**src/rtl/cordic_pkg.sv**
```systemverilog
// Shared definitions for the CORDIC vectoring-mode controller: state encoding,
// default sizing and the CORDIC gain constant.
package cordic_pkg;

    typedef enum logic [2:0] {
        IDLE = 3'd0,
        LOAD = 3'd1,
        ITER = 3'd2,
        GAIN = 3'd3,
        DONE = 3'd4
    } cordic_state_t;

    localparam int DEFAULT_ADDRESS_LENGTH = 4;
    localparam int DEFAULT_NUM_ITER       = 14;

    // K ~= 0.6073 in Q2.14
    localparam logic [15:0] CORDIC_GAIN = 16'h26DD;

endpackage

```
**src/rtl/cordic_vec_controller.sv**
```systemverilog
// Sequencer for the CORDIC vectoring-mode datapath and arctan ROM.
// Optional gain-compensation state enabled by defining CORDIC_GAIN_COMP_EN.
module cordic_vec_controller
    import cordic_pkg::*;
#(
    parameter int ADDRESS_LENGTH = DEFAULT_ADDRESS_LENGTH,
    parameter int NUM_ITER       = DEFAULT_NUM_ITER
) (
    input  logic                      clk,
    input  logic                      rst_n,
    input  logic                      start,
    input  logic                      abort,
    input  logic                      y_sign,
    output logic                      busy,
    output logic                      load_en,
    output logic                      iter_en,
    output logic                      dir,
    output logic [ADDRESS_LENGTH-1:0] shift_amt,
    output logic                      rom_read_enable,
    output logic [ADDRESS_LENGTH-1:0] rom_address,
`ifdef CORDIC_GAIN_COMP_EN
    output logic                      gain_en,
`endif
    output logic                      done
);

    if (NUM_ITER < 1 || NUM_ITER > (1 << ADDRESS_LENGTH)) begin : g_bad_num_iter
        $error("cordic_vec_controller: NUM_ITER out of range 1..2**ADDRESS_LENGTH");
    end

    localparam logic [ADDRESS_LENGTH-1:0] LAST_ITER = ADDRESS_LENGTH'(NUM_ITER - 1);

    cordic_state_t             state;
    logic [ADDRESS_LENGTH-1:0] counter;

    // Outputs are registered as decodes of the next state; the counter is held
    // at zero outside ITER so it can drive shift_amt/rom_address directly.
    always_ff @(posedge clk or negedge rst_n) begin
        if (!rst_n) begin
            state           <= IDLE;
            counter         <= '0;
            busy            <= 1'b0;
            load_en         <= 1'b0;
            iter_en         <= 1'b0;
            rom_read_enable <= 1'b0;
            done            <= 1'b0;
`ifdef CORDIC_GAIN_COMP_EN
            gain_en         <= 1'b0;
`endif
        end else begin
            busy            <= 1'b1;
            load_en         <= 1'b0;
            iter_en         <= 1'b0;
            rom_read_enable <= 1'b0;
            done            <= 1'b0;
`ifdef CORDIC_GAIN_COMP_EN
            gain_en         <= 1'b0;
`endif
            if (abort) begin
                state   <= IDLE;
                counter <= '0;
                busy    <= 1'b0;
            end else begin
                case (state)
                    IDLE: begin
                        if (start) begin
                            state   <= LOAD;
                            load_en <= 1'b1;
                        end else begin
                            busy <= 1'b0;
                        end
                    end
                    LOAD: begin
                        state           <= ITER;
                        counter         <= '0;
                        iter_en         <= 1'b1;
                        rom_read_enable <= 1'b1;
                    end
                    ITER: begin
                        if (counter == LAST_ITER) begin
                            counter <= '0;
`ifdef CORDIC_GAIN_COMP_EN
                            state   <= GAIN;
                            gain_en <= 1'b1;
`else
                            state   <= DONE;
                            done    <= 1'b1;
`endif
                        end else begin
                            counter         <= counter + 1'b1;
                            iter_en         <= 1'b1;
                            rom_read_enable <= 1'b1;
                        end
                    end
                    GAIN: begin
                        state <= DONE;
                        done  <= 1'b1;
                    end
                    DONE: begin
                        state   <= IDLE;
                        counter <= '0;
                        busy    <= 1'b0;
                    end
                    default: begin
                        state   <= IDLE;
                        counter <= '0;
                        busy    <= 1'b0;
                    end
                endcase
            end
        end
    end

    assign shift_amt   = counter;
    assign rom_address = counter;

    // Rotate toward y = 0; follows the datapath's y sign within the same cycle.
    assign dir = iter_en & ~y_sign;

endmodule

```
**config.mk**
```make
export PLATFORM = ihp-sg13g2
export DESIGN_NAME = cordic_vec_controller
export DESIGN_NICKNAME = d
export VERILOG_FILES = /design/src/rtl/cordic_pkg.sv /design/src/rtl/cordic_vec_controller.sv
export SDC_FILE = /design/constraint.sdc
export NUM_CORES = 1
export LEC_CHECK = 0
export ABC_AREA = 1
export BUFFER_PORTS_ARGS = -buffer_cell sg13g2_buf_2
export CORE_AREA = 24 24 87 90
export DETAILED_ROUTE_END_ITERATION = 7
export DIE_AREA = 0 0 111 114
export GPL_ROUTABILITY_DRIVEN = 0
export PLACE_DENSITY = 0.46
export SYNTH_ARGS = -nofsm -noshare
export SYNTH_HDL_FRONTEND = slang
export SYNTH_SLANG_ARGS = --single-unit
```
**constraint.sdc**
```tcl
create_clock -name clk -period 0.9 [get_ports clk]
set_input_delay 0.135 -clock clk [delete_from_list [all_inputs] [get_ports clk]]
set_output_delay 0.135 -clock clk [all_outputs]
set_load 0.02 [all_outputs]
```
**ihp-sg13g2_excerpts/config.mk**
```make
# From ihp-sg13g2/config.mk (excerpt)
# A value set with ?= is a default, which the design's own settings replace.
export DONT_USE_CELLS += \
sg13g2_lgcp_1 \
sg13g2_sighold \
sg13g2_slgcp_1 \
sg13g2_dfrbp_2
export CORE_MARGIN ?= 17.5
export PLACE_DENSITY ?= 0.65
export MIN_ROUTING_LAYER    ?= Metal2
export MAX_ROUTING_LAYER    ?= Metal5
```
**ihp-sg13g2_excerpts/tech.lef**
```lef
# From ihp-sg13g2/lef/sg13g2_tech.lef (excerpt)
LAYER Metal1
  TYPE ROUTING ;
  DIRECTION HORIZONTAL ;
  PITCH 0.42 ;
  WIDTH 0.16 ;
END Metal1
LAYER Metal2
  TYPE ROUTING ;
  DIRECTION VERTICAL ;
  PITCH 0.48 ;
  WIDTH 0.20 ;
END Metal2
LAYER Metal3
  TYPE ROUTING ;
  DIRECTION HORIZONTAL ;
  PITCH 0.42 ;
  WIDTH 0.20 ;
END Metal3
LAYER Metal4
  TYPE ROUTING ;
  DIRECTION VERTICAL ;
  PITCH 0.48 ;
  WIDTH 0.20 ;
END Metal4
LAYER Metal5
  TYPE ROUTING ;
  DIRECTION HORIZONTAL ;
  PITCH 0.42 ;
  WIDTH 0.20 ;
END Metal5
# From ihp-sg13g2/lef/sg13g2_stdcell.lef (excerpt)
SITE CoreSite
  CLASS CORE ;
  SIZE 0.48 BY 3.78 ;
END CoreSite
```
**ihp-sg13g2_excerpts/setRC.tcl**
```tcl
# From ihp-sg13g2/setRC.tcl (excerpt)
# Resistance in kohm and capacitance in pF, per um of wire. Final timing uses extracted values instead.
set_layer_rc -layer Metal2 -resistance 2.53519E-03 -capacitance 1.69121E-04
set_layer_rc -layer Metal3 -resistance 1.54329E-03 -capacitance 1.82832E-04
set_layer_rc -layer Metal4 -resistance 6.31424E-04 -capacitance 1.66454E-04
set_layer_rc -layer Metal5 -resistance 6.84051E-04 -capacitance 8.57431E-05
set_wire_rc -signal -resistance 2.07259E-03 -capacitance 1.73072E-04
set_wire_rc -clock -resistance 2.48603E-03 -capacitance 1.44812E-04
```
**ihp-sg13g2_excerpts/cells.lib**
```liberty
/* Excerpt of the cell library that the flow read, with its values unchanged. It holds, for a
   selection of cell families, the type with the most instances after synthesis (run 1). Some cells
   of the worst setup path after synthesis (run 1) are included. Delay tables are given for some
   arcs of that path, cut to the rows and columns near its slews and loads. Other cells, attributes
   and tables are omitted. */
/* ihp-sg13g2/lib/sg13g2_stdcell_typ_1p20V_25C.lib */
library (sg13g2_stdcell_typ_1p20V_25C) {
  delay_model : table_lookup;
  capacitive_load_unit (1,pf);
  leakage_power_unit : "1pW";
  time_unit : "1ns";
  voltage_unit : "1V";
  nom_temperature : 25;
  nom_voltage : 1.2;
  operating_conditions (sg13g2_stdcell_typ_1p20V_25C) {
    process : 1;
    temperature : 25;
    voltage : 1.2;
  }
  lu_table_template (TIMING_DELAY_7x7ds1) {
    variable_1 : input_net_transition;
    variable_2 : total_output_net_capacitance;
  }
  cell (sg13g2_buf_1) {
    area : 7.2576;
    cell_leakage_power : 110.317;
    pin (X) {
      direction : "output";
      function : "A";
    }
    pin (A) {
      direction : "input";
      capacitance : 0.00226339;
    }
  }
  cell (sg13g2_dfrbpq_1) {
    area : 48.9888;
    cell_leakage_power : 510.516;
    pin (Q) {
      direction : "output";
      function : "IQ";
      timing () {
        related_pin : "CLK";
        timing_sense : non_unate;
        timing_type : rising_edge;
        cell_rise (TIMING_DELAY_7x7ds1) {
          index_1 ("0.0186, 0.0966, 0.174");
          index_2 ("0.0234, 0.039, 0.0648, 0.108");
          values ( \
            "0.221556, 0.264872, 0.336742, 0.456284", \
            "0.259702, 0.303134, 0.374646, 0.494267", \
            "0.28525, 0.328671, 0.400172, 0.519756" \
          );
        }
      }
    }
    pin (CLK) {
      direction : "input";
      capacitance : 0.00276968;
    }
    pin (D) {
      direction : "input";
      capacitance : 0.00141962;
    }
    pin (RESET_B) {
      direction : "input";
      capacitance : 0.00508666;
    }
    ff (IQ,IQN) {
      clear : "RESET_B'";
      clocked_on : "CLK";
      next_state : "D";
    }
  }
  cell (sg13g2_nand2_1) {
    area : 7.2576;
    cell_leakage_power : 81.2456;
    pin (Y) {
      direction : "output";
      function : "!(A*B)";
      timing () {
        related_pin : "A";
        timing_sense : negative_unate;
        timing_type : combinational;
        cell_rise (TIMING_DELAY_7x7ds1) {
          index_1 ("0.0186, 0.0966, 0.174");
          index_2 ("0.001, 0.0234");
          values ( \
            "0.022718, 0.0868603", \
            "0.0437056, 0.129513", \
            "0.0541793, 0.163308" \
          );
        }
      }
    }
    pin (A) {
      direction : "input";
      capacitance : 0.00288593;
    }
    pin (B) {
      direction : "input";
      capacitance : 0.00297812;
    }
  }
  cell (sg13g2_nand2b_1) {
    area : 9.072;
    pin (Y) {
      direction : "output";
      function : "!(!A_N*B)";
      timing () {
        related_pin : "B";
        timing_sense : negative_unate;
        timing_type : combinational;
        cell_fall (TIMING_DELAY_7x7ds1) {
          index_1 ("0.0966, 0.174, 0.3294");
          index_2 ("0.001, 0.0234, 0.039");
          values ( \
            "0.0611691, 0.167966, 0.232847", \
            "0.0754259, 0.198831, 0.266945", \
            "0.0940075, 0.24977, 0.326231" \
          );
        }
      }
    }
    pin (A_N) {
      direction : "input";
      capacitance : 0.00224218;
    }
    pin (B) {
      direction : "input";
      capacitance : 0.00302537;
    }
  }
  cell (sg13g2_nor2_1) {
    area : 7.2576;
    cell_leakage_power : 82.9235;
    pin (Y) {
      direction : "output";
      function : "!(A+B)";
    }
    pin (A) {
      direction : "input";
      capacitance : 0.00304068;
    }
    pin (B) {
      direction : "input";
      capacitance : 0.00291906;
    }
  }
  cell (sg13g2_nor2_2) {
    area : 10.8864;
    pin (Y) {
      direction : "output";
      function : "!(A+B)";
      timing () {
        related_pin : "B";
        timing_sense : negative_unate;
        timing_type : combinational;
        cell_rise (TIMING_DELAY_7x7ds1) {
          index_1 ("0.0186, 0.0966");
          index_2 ("0.001, 0.0234, 0.039");
          values ( \
            "0.0310609, 0.0993172, 0.144975", \
            "0.0515849, 0.133242, 0.179925" \
          );
        }
      }
    }
    pin (A) {
      direction : "input";
      capacitance : 0.00580332;
    }
    pin (B) {
      direction : "input";
      capacitance : 0.00560432;
    }
  }
}
```
# ---- Word-level counts from Yosys, hierarchy flattened
# Cells that the tools add are included.
dict set report word_totals {
  reg_bits 11
  out_inout_bits 14
}
dict set report op_classes {
  addsub 1
  n_eq_ne 7
  n_mux 18
  bitwise_logic 2
  n_reduce_logical 4
}
# op count
set op_table {}
lappend op_table {{3-bit case mux with 4 select lines} 1}
lappend op_table {{3-bit 2-to-1 mux} 3}
lappend op_table {{1-bit 2-to-1 mux} 8}
lappend op_table {{4-bit 2-to-1 mux} 2}
lappend op_table {{4-bit case mux with 2 select lines} 1}
lappend op_table {{3-bit by 2-bit equality test with 1-bit output, second input constant} 2}
lappend op_table {{3-bit inequality test, second input constant} 2}
lappend op_table {{1-bit case mux with 2 select lines} 3}
lappend op_table {{4-bit by 1-bit adder with 4-bit output, second input constant} 1}
lappend op_table {{4-bit equality test, second input constant} 1}
lappend op_table {{3-bit by 1-bit equality test with 1-bit output, second input constant} 1}
lappend op_table {{3-bit zero test} 1}
lappend op_table {{3-bit OR reduction} 1}
lappend op_table {{2-bit by 1-bit inequality test with 1-bit output, second input constant} 1}
lappend op_table {{2-bit AND reduction} 1}
lappend op_table {{2-bit OR reduction} 1}
lappend op_table {{1-bit bitwise AND} 1}
lappend op_table {{1-bit NOT} 1}

# ---- Logic depth before layout (Yosys ltp)
# Gate-level depths: netlist (run 1).
dict set report depth {
  ltp_word 4
  mapped_depth 6
  mapped_depth_nobuf 6
}

# ---- Worst setup path after synthesis (run 1)
# Ideal clock, no wire load.
dict set report synth_path {
  path_type {flip-flop to flip-flop}
  start {reg counter[0] (netlist: rom_address[0])}
  end {reg done}
  setup_ps 122
  t_arrival_ps 599
  t_required_ps 778
  path_slack_ps 179
  path_stages_with_launch 5
  path_buffers 0
  synth_period_minus_slack_ps 721
  cell_sequence {dfrbpq_1 > nand2b_1 > nor2_2 > nand3_1 > nand2_1}
}
dict set report synth_between {
  elab_chain_len 4
}
# element line
set synth_rtl {}
lappend synth_rtl {{start, declared} cordic_vec_controller.sv:34} ;# logic [ADDRESS_LENGTH-1:0] counter;
lappend synth_rtl {{start signal, assigned} cordic_vec_controller.sv:90} ;# counter <= counter + 1'b1;
lappend synth_rtl {{4-bit equality test} cordic_vec_controller.sv:80} ;# if (counter == LAST_ITER) begin
lappend synth_rtl {{1-bit 2-to-1 mux} cordic_vec_controller.sv:80}
lappend synth_rtl {{1-bit case mux with 2 select lines} cordic_vec_controller.sv:64} ;# case (state)
lappend synth_rtl {{1-bit 2-to-1 mux} cordic_vec_controller.sv:59} ;# if (abort) begin
lappend synth_rtl {{end signal, assigned} cordic_vec_controller.sv:55} ;# done <= 1'b0;
lappend synth_rtl {{end signal, assigned} cordic_vec_controller.sv:87} ;# done <= 1'b1;
lappend synth_rtl {{end signal, assigned} cordic_vec_controller.sv:97} ;# done <= 1'b1;
lappend synth_rtl {{end, declared} cordic_vec_controller.sv:24} ;# output logic done
# Every way passes these cells.
# A chain may end at the register's enable or synchronous reset.

# ---- Worst setup path in the final report (run 1)
# Same ends and word-level chain as after synthesis.

# ---- Cells and area after synthesis (run 1), for the excerpt's cell types
# cell count total_area_um2
set synth_cells_by_type {}
lappend synth_cells_by_type {nand2_1 19 137.9}
lappend synth_cells_by_type {dfrbpq_1 11 538.9}
lappend synth_cells_by_type {nor2_1 6 43.5}
lappend synth_cells_by_type {buf_1 5 36.3}
lappend synth_cells_by_type {nor2_2 3 32.7}
lappend synth_cells_by_type {nand2b_1 1 9.1}
lappend synth_cells_by_type {{other types (10)} 17 159.7}
lappend synth_cells_by_type {total 62 958.0}

# ---- Cell delays on the worst setup path before layout (run 1)
# Ideal clock, no wire load.
dict set report synth_path_start {
  path_type {flip-flop to flip-flop}
  launch_clock_arrival_ns 0.0000
}
# cell pins edges in_slew_ns fanout load_pF arc_delay_ns out_arrival_ns
set synth_path_arcs {}
lappend synth_path_arcs {dfrbpq_1 {CLK -> Q} {rise -> rise} 0.0000 8 0.0430 0.2668 0.2668}
lappend synth_path_arcs {nand2b_1 {B -> Y} {rise -> fall} 0.1815 1 0.0055 0.1012 0.3680}
lappend synth_path_arcs {nor2_2 {B -> Y} {fall -> rise} 0.0638 4 0.0157 0.0929 0.4609}
lappend synth_path_arcs {nand3_1 {A -> Y} {rise -> fall} 0.0878 2 0.0057 0.0972 0.5581}
lappend synth_path_arcs {nand2_1 {A -> Y} {fall -> rise} 0.0816 1 0.0014 0.0412 0.5993}
dict set report synth_capture {
  t_arrival_ns 0.5993
  t_required_ns 0.7778
  path_slack_ns 0.1786
}

==> results.md, run 1 <==
* Placement Cell Area at 0.001092 sq mm
* WL per Instance at 21.45 um
* Layout Nets at 86
* Setup TNS at 0 ps
* # port buffers at 18
* Fin cells at 80
* Setup-failing EPs final at 0
* Max-cap viol count at 0
* Boundary pin count at 19
* FF-to-FF Start: rom_address[0]$_DFFE_PN0P_
* Max-fanout violation count at 0
* Worst hold-check path type: input port to register
* Worst slew pin tran at ~160 ps
* Top-count cell post-synth: nand2_1
* Root Buffer: buf_2
* # hold bufs at CTS at 0
* Hold endpoint: load_en$_DFF_PN0_
* Reg2reg end: done$_DFF_PN0_
* Well Taps at 0
* RSZ-0062 raised after global routing: no
* Num rows at 16
* First-pass GRT wire length at 2628 um
* # diodes at 0
* Maximum clock frequency at 1302 MHz
* Worst skew pair latency at approximately 160 ps
* Die height at 114 um
* Pleak at 0.1694 uW
* Crit share post-route at 85.33%
* Die extent in x at 111 um
* Status: complete, no violations
* Final Hold Vio Count at 0
* DR iter-0 viols at 27
* Startpoint types: register
* Routed via count at 408
* Area leader, netlist: dfrbpq_1
* Most frequent cells after synthesis: nand2_1, dfrbpq_1, nor2_1, buf_1, nand3_1
* Placed insts at 76
* Min Hold Slack at 143.4 ps
* Vias in the first global route at 415
* Avg Inst Size Synth at about 15 sq um
* Slew Viols, Final at 0
* Critical Path Fanout Max at 8
* Worst setup path category: register to register
* Detailed Place HPWL at 1431 um
* Share of post-route cells with drive strength above 1 at 33.75%
* Largest net degree at the start of global routing at 9
* DIE AREA at 0.01265 sq mm
* Worst EP required at 940 ps
* Worst Skew at 3.855 ps
* Syn. warnings at 1
* Final core utilization at about 30%
* Final instance area at around 0.0011 sq mm
* Relative slew margins at between 90% and 100%
* Synth Flop Type: dfrbpq_1
* Maximum VDD drop at 10.58 mV
* DR vias/cell at 5.100
* Core area at 0.003803 sq mm
* FF-to-FF path depth at 4
* Max Root-Sink Buffers at 2
* Synth area leaders: dfrbpq_1, nand2_1, nor2_1
* Mapped Cells at between 60 and 70
* Top cell type's share of synthesized area at 56.25%
* Hold depth at 3
* Gr usage total at between 1.5 and 2%
* Yosys reg bits at 11
* Register area share after synthesis at 56.25%
* Initial DRT Pass Iterations at 4
* Tmin final at between 700 and 800 ps
* Crit. Startpoint: rom_address[0]$_DFFE_PN0P_
* CP Capture Type: register
* Distinct cells, synth at 16
* CP arrival at 810 ps
* Post_cts resized at 0
* CTS tree: done
* Starting Density at 25.19%
* P&R area growth vs syn at 17.42%
* Synthesized area at 958.0 sq um
* H-tree depth reported by CTS at 1
* Hold_sp: start
* Total gr overflow at 0
* Remaining DRCs at 0
* Setup bufs post-CTS at 0
* Clock-pin slew on the worst setup and hold paths at 60 ps
* DRT antenna net count at 0
* Clock sink total at 11
* Initial antenna violation count at 0
* Post-Syn Nets at 67
* Cts bufs inserted at 3
* Final wirelength at 1716 um
* Flop-to-flop setup slack at around 130 ps
* Cell Pwr Density at 836.6 mW/mm^2
[cell usage in the layout, fill, tap and decap left out, drive strengths merged]
cell type	count
inv	5
nand2b	2
o21ai	2
xnor2	1
xor2	1
dfrbpq	11
nand2	20
nor2	9
nor2b	2
buf	22
nand3	4
a21oi	1
[sequential cells by signal, summed over array words and instances (netlist names)]
signal           count
state                3
busy                 1
rom_read_enable      1
done                 1
rom_address          4
load_en              1
[per-layer routing]
metal	GRT usage (%)	vias to the layer above	routed length, um	share of wire [%]
Metal2	4.088	174	734	43
Metal1	-	230	-	-
Metal5	0	-	0	0
Metal3	3.836	4	973	57
Metal4	0	0	8	0.47
[where the power goes]
| group | switching, uW | internal [uW] | total (uW) |
|---|---|---|---|
| Clock | 98.7 | 69.9 | 169 |
| Combinational | 46.8 | 31.0 | 77.8 |
| Sequential | 11.7 | 683 | 695 |
[layout make-up]
cell class / instances / area (sq um)
sequential: 11 / 538.9
fill: 273 / 2678
multi-input combinational: 42 / 359.3
inverter: 4 / 23.59
timing repair buffer: 19 / 170.6
clock buffer: 3 / 27.22
clock inverter: 1 / 5.443
[worst max-delay path by stage]
stage / slack [ps] / endpoint / cells past startpoint
2_1_floorplan: 180 / done$_DFF_PN0_ / 4
3_3_place_gp: 120 / rom_address[0]$_DFFE_PN0P_ / 6
3_5_place_dp: 140 / rom_address[3]$_DFFE_PN0P_ / 6
4_1_cts: 120 / done$_DFF_PN0_ / 4
5_1_grt: 20 / done$_DFF_PN0_ / 4
6_report: 130 / done$_DFF_PN0_ / 4
[through the flow]
stage	total power, uW	worst slack, ps
global route	978.1	16.37
global placement	788.3	121.1
finish	941.2	132.0
detailed placement	787.3	136.7
floorplan	750.4	178.6
CTS	953.4	115.5
[logic make-up (layout without fill, tap and decap cells)]
family	count (synthesis)	count (layout)	synth area share, %
buffers and inverters	9	27	6.250
and+or+nand+nor	37	37	31.63
DFF	11	11	56.25
xor gates and xnor gates	2	2	3.030
AOI/OAI and AO/OA	3	3	2.841
[critical path: stages, from the launching register on]
cell	delay, ps
dfrbpq_1	280
nand2b_1	100
nor2_2	110
nand3_1	110
nand2_1	50
(Power assumes the default switching activity.)
==> run 2, diff against run 1 <==
==> constraint.sdc (replaced) <==
create_clock -name clk -period 1 [get_ports clk]
set_input_delay 0.15 -clock clk [delete_from_list [all_inputs] [get_ports clk]]
set_output_delay 0.15 -clock clk [all_outputs]
set_load 0.02 [all_outputs]
==> run 2 against run 1 <==
Net effect: clock skew fell by 1.2 ps; sequential power fell by 10%; via count rose by 2.5%; worst setup slack improved by 74 ps; largest power group unchanged.
==> results.md, run 2 (synthesis results as in run 1) <==
* Largest net degree at the start of global routing at 9 (unchanged)
* First-pass GRT wire length at 2887 um (+9.9%)
* Gr usage total at 2.161% (+0.18 points)
* Clock sink total at 11 (unchanged)
* Commonest non-fill, non-tap cell in the layout: buf_2
* Status: complete, no violations
* Setup bufs post-CTS at 0 (unchanged)
* Cell Pwr Density at 757.5 mW/mm^2 (-9.5%)
* # port buffers at 18 (unchanged)
* Worst setup path category: register to register
* Reg2reg end: rom_address[0]$_DFFE_PN0P_
* Worst hold-check path type: input port to register
* Relative slew margins at 93.57% (-0.24 points)
* WL per Instance at 22.64 um (+5.5%)
* Setup-failing EPs final at 0 (unchanged)
* DIE AREA at 0.01265 sq mm (unchanged)
* Crit share post-route at 79.37% (-6.0 points)
* Worst Skew at 2.612 ps (-1.244 ps)
* DRT antenna net count at 0 (unchanged)
* Slew Viols, Final at 0 (unchanged)
* Max-cap viol count at 0 (unchanged)
* Critical-path cell list: nor2_2, nand3_1, nand2_2, nand2_1, nand2b_2
* Slowest cell delay on critical path at 200 ps (-80 ps)
* Setup TNS at 0 ps (unchanged)
* Slowest-stage cell, CP: dfrbpq_1
* Hold endpoint: load_en$_DFF_PN0_
* Die height at 114 um (unchanged)
* Routed via count at 418 (+2.5%)
* Initial DRT Pass Iterations at 3 (-1)
* DR vias/cell at 5.225 (+2.5%)
* Maximum clock frequency at 1260 MHz (-3.2%)
* # hold bufs at CTS at 0 (unchanged)
* Cts bufs inserted at 3 (unchanged)
* Worst slew pin tran at 161.2 ps (+6.143 ps)
* Final wirelength at 1811 um (+5.5%)
* Max Root-Sink Buffers at 2 (unchanged)
* CTS tree: done
* Initial antenna violation count at 0 (unchanged)
* FF-to-FF Start: state[2]$_DFFE_PN0P_
* RSZ-0062 raised after global routing: no
* Commonest non-fill, non-tap cells in the layout: buf_2, nand2_1, dfrbpq_1
* Final Hold Vio Count at 0 (unchanged)
* Root Buffer: buf_2
* CP arrival at 850 ps (+40 ps)
* Layout Nets at 86 (unchanged)
* Detailed Place HPWL at 1457 um (+1.8%)
* Total gr overflow at 0 (unchanged)
* Pleak at 0.1666 uW (-1.6%)
* H-tree depth reported by CTS at 1 (unchanged)
* Startpoint types: register
* Tmin final at 793.7 ps (+25.69 ps)
* Maximum VDD drop at 5.346 mV (-49%)
* Post_cts resized at 0 (unchanged)
* Clock-pin slew on the worst setup and hold paths at 70 ps (about the same)
* Core area at 0.003803 sq mm (unchanged)
* Flop-to-flop setup slack at 210 ps (+70 ps)
* Share of post-route cells with drive strength above 1 at 33.75% (unchanged)
* Num rows at 16 (unchanged)
* P&R area growth vs syn at 17.42% (unchanged)
* Hold_sp: start
* Number of flip-flops in the largest register at 4 (unchanged)
* DR iter-0 viols at 54 (+100%)
* Boundary pin count at 19 (unchanged)
* CP Capture Type: register
* Critical Path Fanout Max at 5 (-3)
* Power, Total at 852.1 uW (-9.5%)
* Max-fanout violation count at 0 (unchanged)
* Well Taps at 0 (unchanged)
* Remaining DRCs at 0 (unchanged)
* FF-to-FF path depth at 5 (+1)
* Hold depth at 3 (unchanged)
* Worst EP required at 1050 ps (+110 ps)
* Worst skew pair latency at 160 ps (about the same)
* Starting Density at 25.19% (unchanged)
* # diodes at 0 (unchanged)
* Vias in the first global route at 447 (+7.7%)
* Die extent in x at 111 um (unchanged)
[run 2: metal layers]
layer | vias to the layer above | wire, um | track usage [%]
Metal1 | 231 | - | -
Metal2 | 185 | 798 | 4.744
Metal3 | 2 | 1003 | 3.978
Metal4 | 0 | 9 | 0
Metal5 | - | 0 | 0
[run 2: worst max-delay path, delay by kind of cell, from the launching register on]
family / cells / cell delay [ps]
simple gates: 5 / 480
flops: 1 / 200
[run 2: how the worst max path moves through the flow]
| stage | from | endpoint | slack, ps | depth (start not counted) |
|---|---|---|---|---|
| after detailed placement | abort | rom_address[0]$_DFFE_PN0P_ | 180 | 6 |
| after global routing | state[2]$_DFFE_PN0P_ | rom_address[0]$_DFFE_PN0P_ | 110 | 5 |
| final | state[2]$_DFFE_PN0P_ | rom_address[0]$_DFFE_PN0P_ | 210 | 5 |
| after CTS | state[2]$_DFFE_PN0P_ | rom_address[0]$_DFFE_PN0P_ | 200 | 5 |
| after global placement | abort | rom_address[0]$_DFFE_PN0P_ | 200 | 6 |
| after floorplan | rom_address[0]$_DFFE_PN0P_ | done$_DFF_PN0_ | 280 | 4 |
[run 2: power breakdown]
group          switching [uW]  internal [uW]  total (uW)
sequential               10.4            614         624
clock                    92.9           63.0         156
combinational            43.7           27.9        71.6
[run 2: stage by stage]
| stage | cell area, sq um | hold slack, ps | instances | util (%) | setup WS, ps |
|---|---|---|---|---|---|
| finish | 1125 | 154.9 | 80 | 29.58 | 206.3 |
| global route | 1125 | 153.6 | 80 | 29.58 | 107.0 |
| CTS | 1125 | 152.5 | 80 | 29.58 | 200.5 |
| detailed placement | 1092 | 336.1 | 76 | 28.72 | 182.9 |
| global placement | 1092 | 328.6 | 76 | 28.72 | 200.9 |
| floorplan | 958.0 | 247.0 | 62 | - | 278.6 |
[run 2: area by class of cell]
type                    instances  area, sq um
fillers                       279         2678
clock inverters                 1        5.443
multi-input cells              42        359.3
flip-flops and latches         11        538.9
repair buffers                 19        170.6
inverters                       4        23.59
clock buffers                   3        27.22
==> run 3, diff against run 2 <==
==> constraint.sdc (replaced) <==
create_clock -name clk -period 0.8 [get_ports clk]
set_input_delay 0.12 -clock clk [delete_from_list [all_inputs] [get_ports clk]]
set_output_delay 0.12 -clock clk [all_outputs]
set_load 0.02 [all_outputs]
==> run 3 against run 2 <==
Net effect: combinational power grew 38%; non-clock buffer count grew 7; largest power group unchanged; global-route usage is essentially flat; final cell count grew 8.8%; final area grew 6.1%; clock power grew 23%; die area is the same; routed wire length grew 1.7%.
==> results.md, run 3 (synthesis results as in run 1) <==
* Num rows at 16 (unchanged)
* Routed via count at 437 (+4.5%)
* CP Capture Type: output pin
* Status: complete, no violations
* DRT antenna net count at 0 (unchanged)
* Final instance area at 0.001194 sq mm (+6.1%)
* Tmin final at between 700 and 800 ps
* Commonest non-fill, non-tap cell in the layout: buf_2
* Worst EP required at 680 ps (-370 ps)
* # port buffers at 18 (unchanged)
* Placement Cell Area at 0.001130 sq mm (+3.5%)
* Well Taps at 0 (unchanged)
* Total gr overflow at 0 (unchanged)
* Clock sink total at 11 (unchanged)
* Metal3 routed WL at 1011 um (+0.80%)
* Die height at 114 um (unchanged)
* Worst hold-check path type: input port to register
* Worst Skew at 6.255 ps (+3.643 ps)
* Starting Density at 25.19% (unchanged)
* Maximum VDD drop at 4.030 mV (-25%)
* Max Root-Sink Buffers at 2 (unchanged)
* Commonest non-fill, non-tap cells in the layout: buf_2, nand2_1, dfrbpq_1
* Worst setup path category: register to output pin
* Crit share post-route at 91.64%
* Boundary pin count at 19 (unchanged)
* Setup-failing EPs final at 0 (unchanged)
* Largest net degree at the start of global routing at 8 (-1)
* Root Buffer: buf_2
* # fillers at 263 (-5.7%)
* DIE AREA at 0.01265 sq mm (unchanged)
* CTS tree: done
* Cell Pwr Density at 897.7 mW/mm^2 (+19%)
* DR iter-0 viols at 24 (-56%)
* Die extent in x at 111 um (unchanged)
* H-tree depth reported by CTS at 1 (unchanged)
* Power, Total at 1072 uW (+26%)
* Initial DRT Pass Iterations at 4 (+1)
* Cts bufs inserted at 3 (unchanged)
* WL per Instance at 21.17 um (-6.5%)
* Worst slew pin tran at 113.3 ps (-47.92 ps)
* Final wirelength at 1842 um (+1.7%)
* Maximum clock frequency at 1364 MHz
* Metal4 WL at 0 um (-100%)
* Core area at 0.003803 sq mm (unchanged)
* Share of post-route cells with drive strength above 1 at 40.23% (+6.5 points)
* First-pass GRT wire length at 2923 um (+1.2%)
* CP arrival at 610 ps (-240 ps)
* Layout Nets at 93 (+8.1%)
* Max-cap viol count at 0 (unchanged)
* Pleak at 0.1673 uW (+0.39%)
* Remaining DRCs at 0 (unchanged)
* Detailed Place HPWL at 1440 um (-1.2%)
* Worst slack, placed at 59.03 ps (-123.9 ps)
* Number of flip-flops in the largest register at 4 (unchanged)
* # diodes at 0 (unchanged)
* Max-fanout violation count at 0 (unchanged)
* Initial antenna violation count at 0 (unchanged)
* Final Hold Vio Count at 0 (unchanged)
* Critical Path Fanout Max at 6 (+1)
* Startpoint types: register
* DR vias/cell at 5.023 (-3.9%)
* Clock-pin slew on the worst setup and hold paths at 70 ps (about the same)
* Gr usage total at 2.169% (+0.0082 points)
* Worst setup margin at 66.86 ps (-139.4 ps)
* Slew Viols, Final at 0 (unchanged)
* Vias in the first global route at 461 (+3.1%)
* P&R area growth vs syn at 24.62%
* Worst skew pair latency at 160 ps (about the same)
* WL Metal2 at 831 um (+4.1%)
* Relative slew margins at 95.48% (+1.9 points)
-- run 3: changes by cell type in the layout (fill, tap and decap cells not counted), sizes merged --
cell,previous run,this run
buf,22,29
-- run 3: worst paths after layout --
path | startpoint | endpoint | slack (ps) | cells after the start
worst max-delay path | rom_address[0]$_DFFE_PN0P_ | rom_address[0] | 70 | 2
worst min-delay path | start | state[0]$_DFFE_PN0P_ | 130 | 3
worst max register to register | state[1]$_DFFE_PN0P_ | rom_address[3]$_DFFE_PN0P_ | 70 | 6
worst min register to register | rom_address[2]$_DFFE_PN0P_ | rom_address[2]$_DFFE_PN0P_ | 330 | 2
max in group asynchronous | rst_n | state[2]$_DFFE_PN0P_ | 440 | 2
min in group asynchronous | rst_n | state[0]$_DFFE_PN0P_ | 200 | 1
-- run 3: cell type report --
class	count	area, sq um	share of cell area, %
timing repair buffer	26	226.8	19.00
multi-input combinational	42	366.5	30.70
clock inverter	1	5.443	0.4559
sequential	11	544.3	45.59
inverter	4	23.59	1.976
clock buffer	3	27.22	2.280
-- run 3: metrics by stage --
stage	TNS [ps]	std cells	util [%]	hold slack [ps]
floorplan	0	62	-	217.0
global placement	0	81	29.72	305.9
detailed placement	0	81	29.72	308.3
CTS	0	85	30.58	127.3
global route	-1.754	87	31.39	123.9
finish	0	87	31.39	134.4
-- run 3: what timing repair did --
action / 4_1_cts / 5_1_grt
setup buffers: 0 / 2
resized for setup: 0 / 7
endpoints found under the setup margin: 0 / 14
hold endpoints to repair: 0 / 0
hold buffers: 0 / 0
-- run 3: report_power, final --
part | switching (uW) | total, uW | internal [uW]
registers | 11.4 | 782 | 770
clock network | 113 | 192 | 78.7
logic | 59.2 | 98.5 | 39.3
-- run 3: worst max-delay path, cell delays in order, from the launching register on --
cell and delay [ps]:
dfrbpq_2 230, buf_1 110, buf_2 110
-- run 3: metal layers --
layer	GRT usage (%)	vias to the layer above	part of all wire, %
Metal3	4.263	0	55
Metal5	0	-	0
Metal4	0	0	0
Metal1	-	244	-
Metal2	4.396	193	45
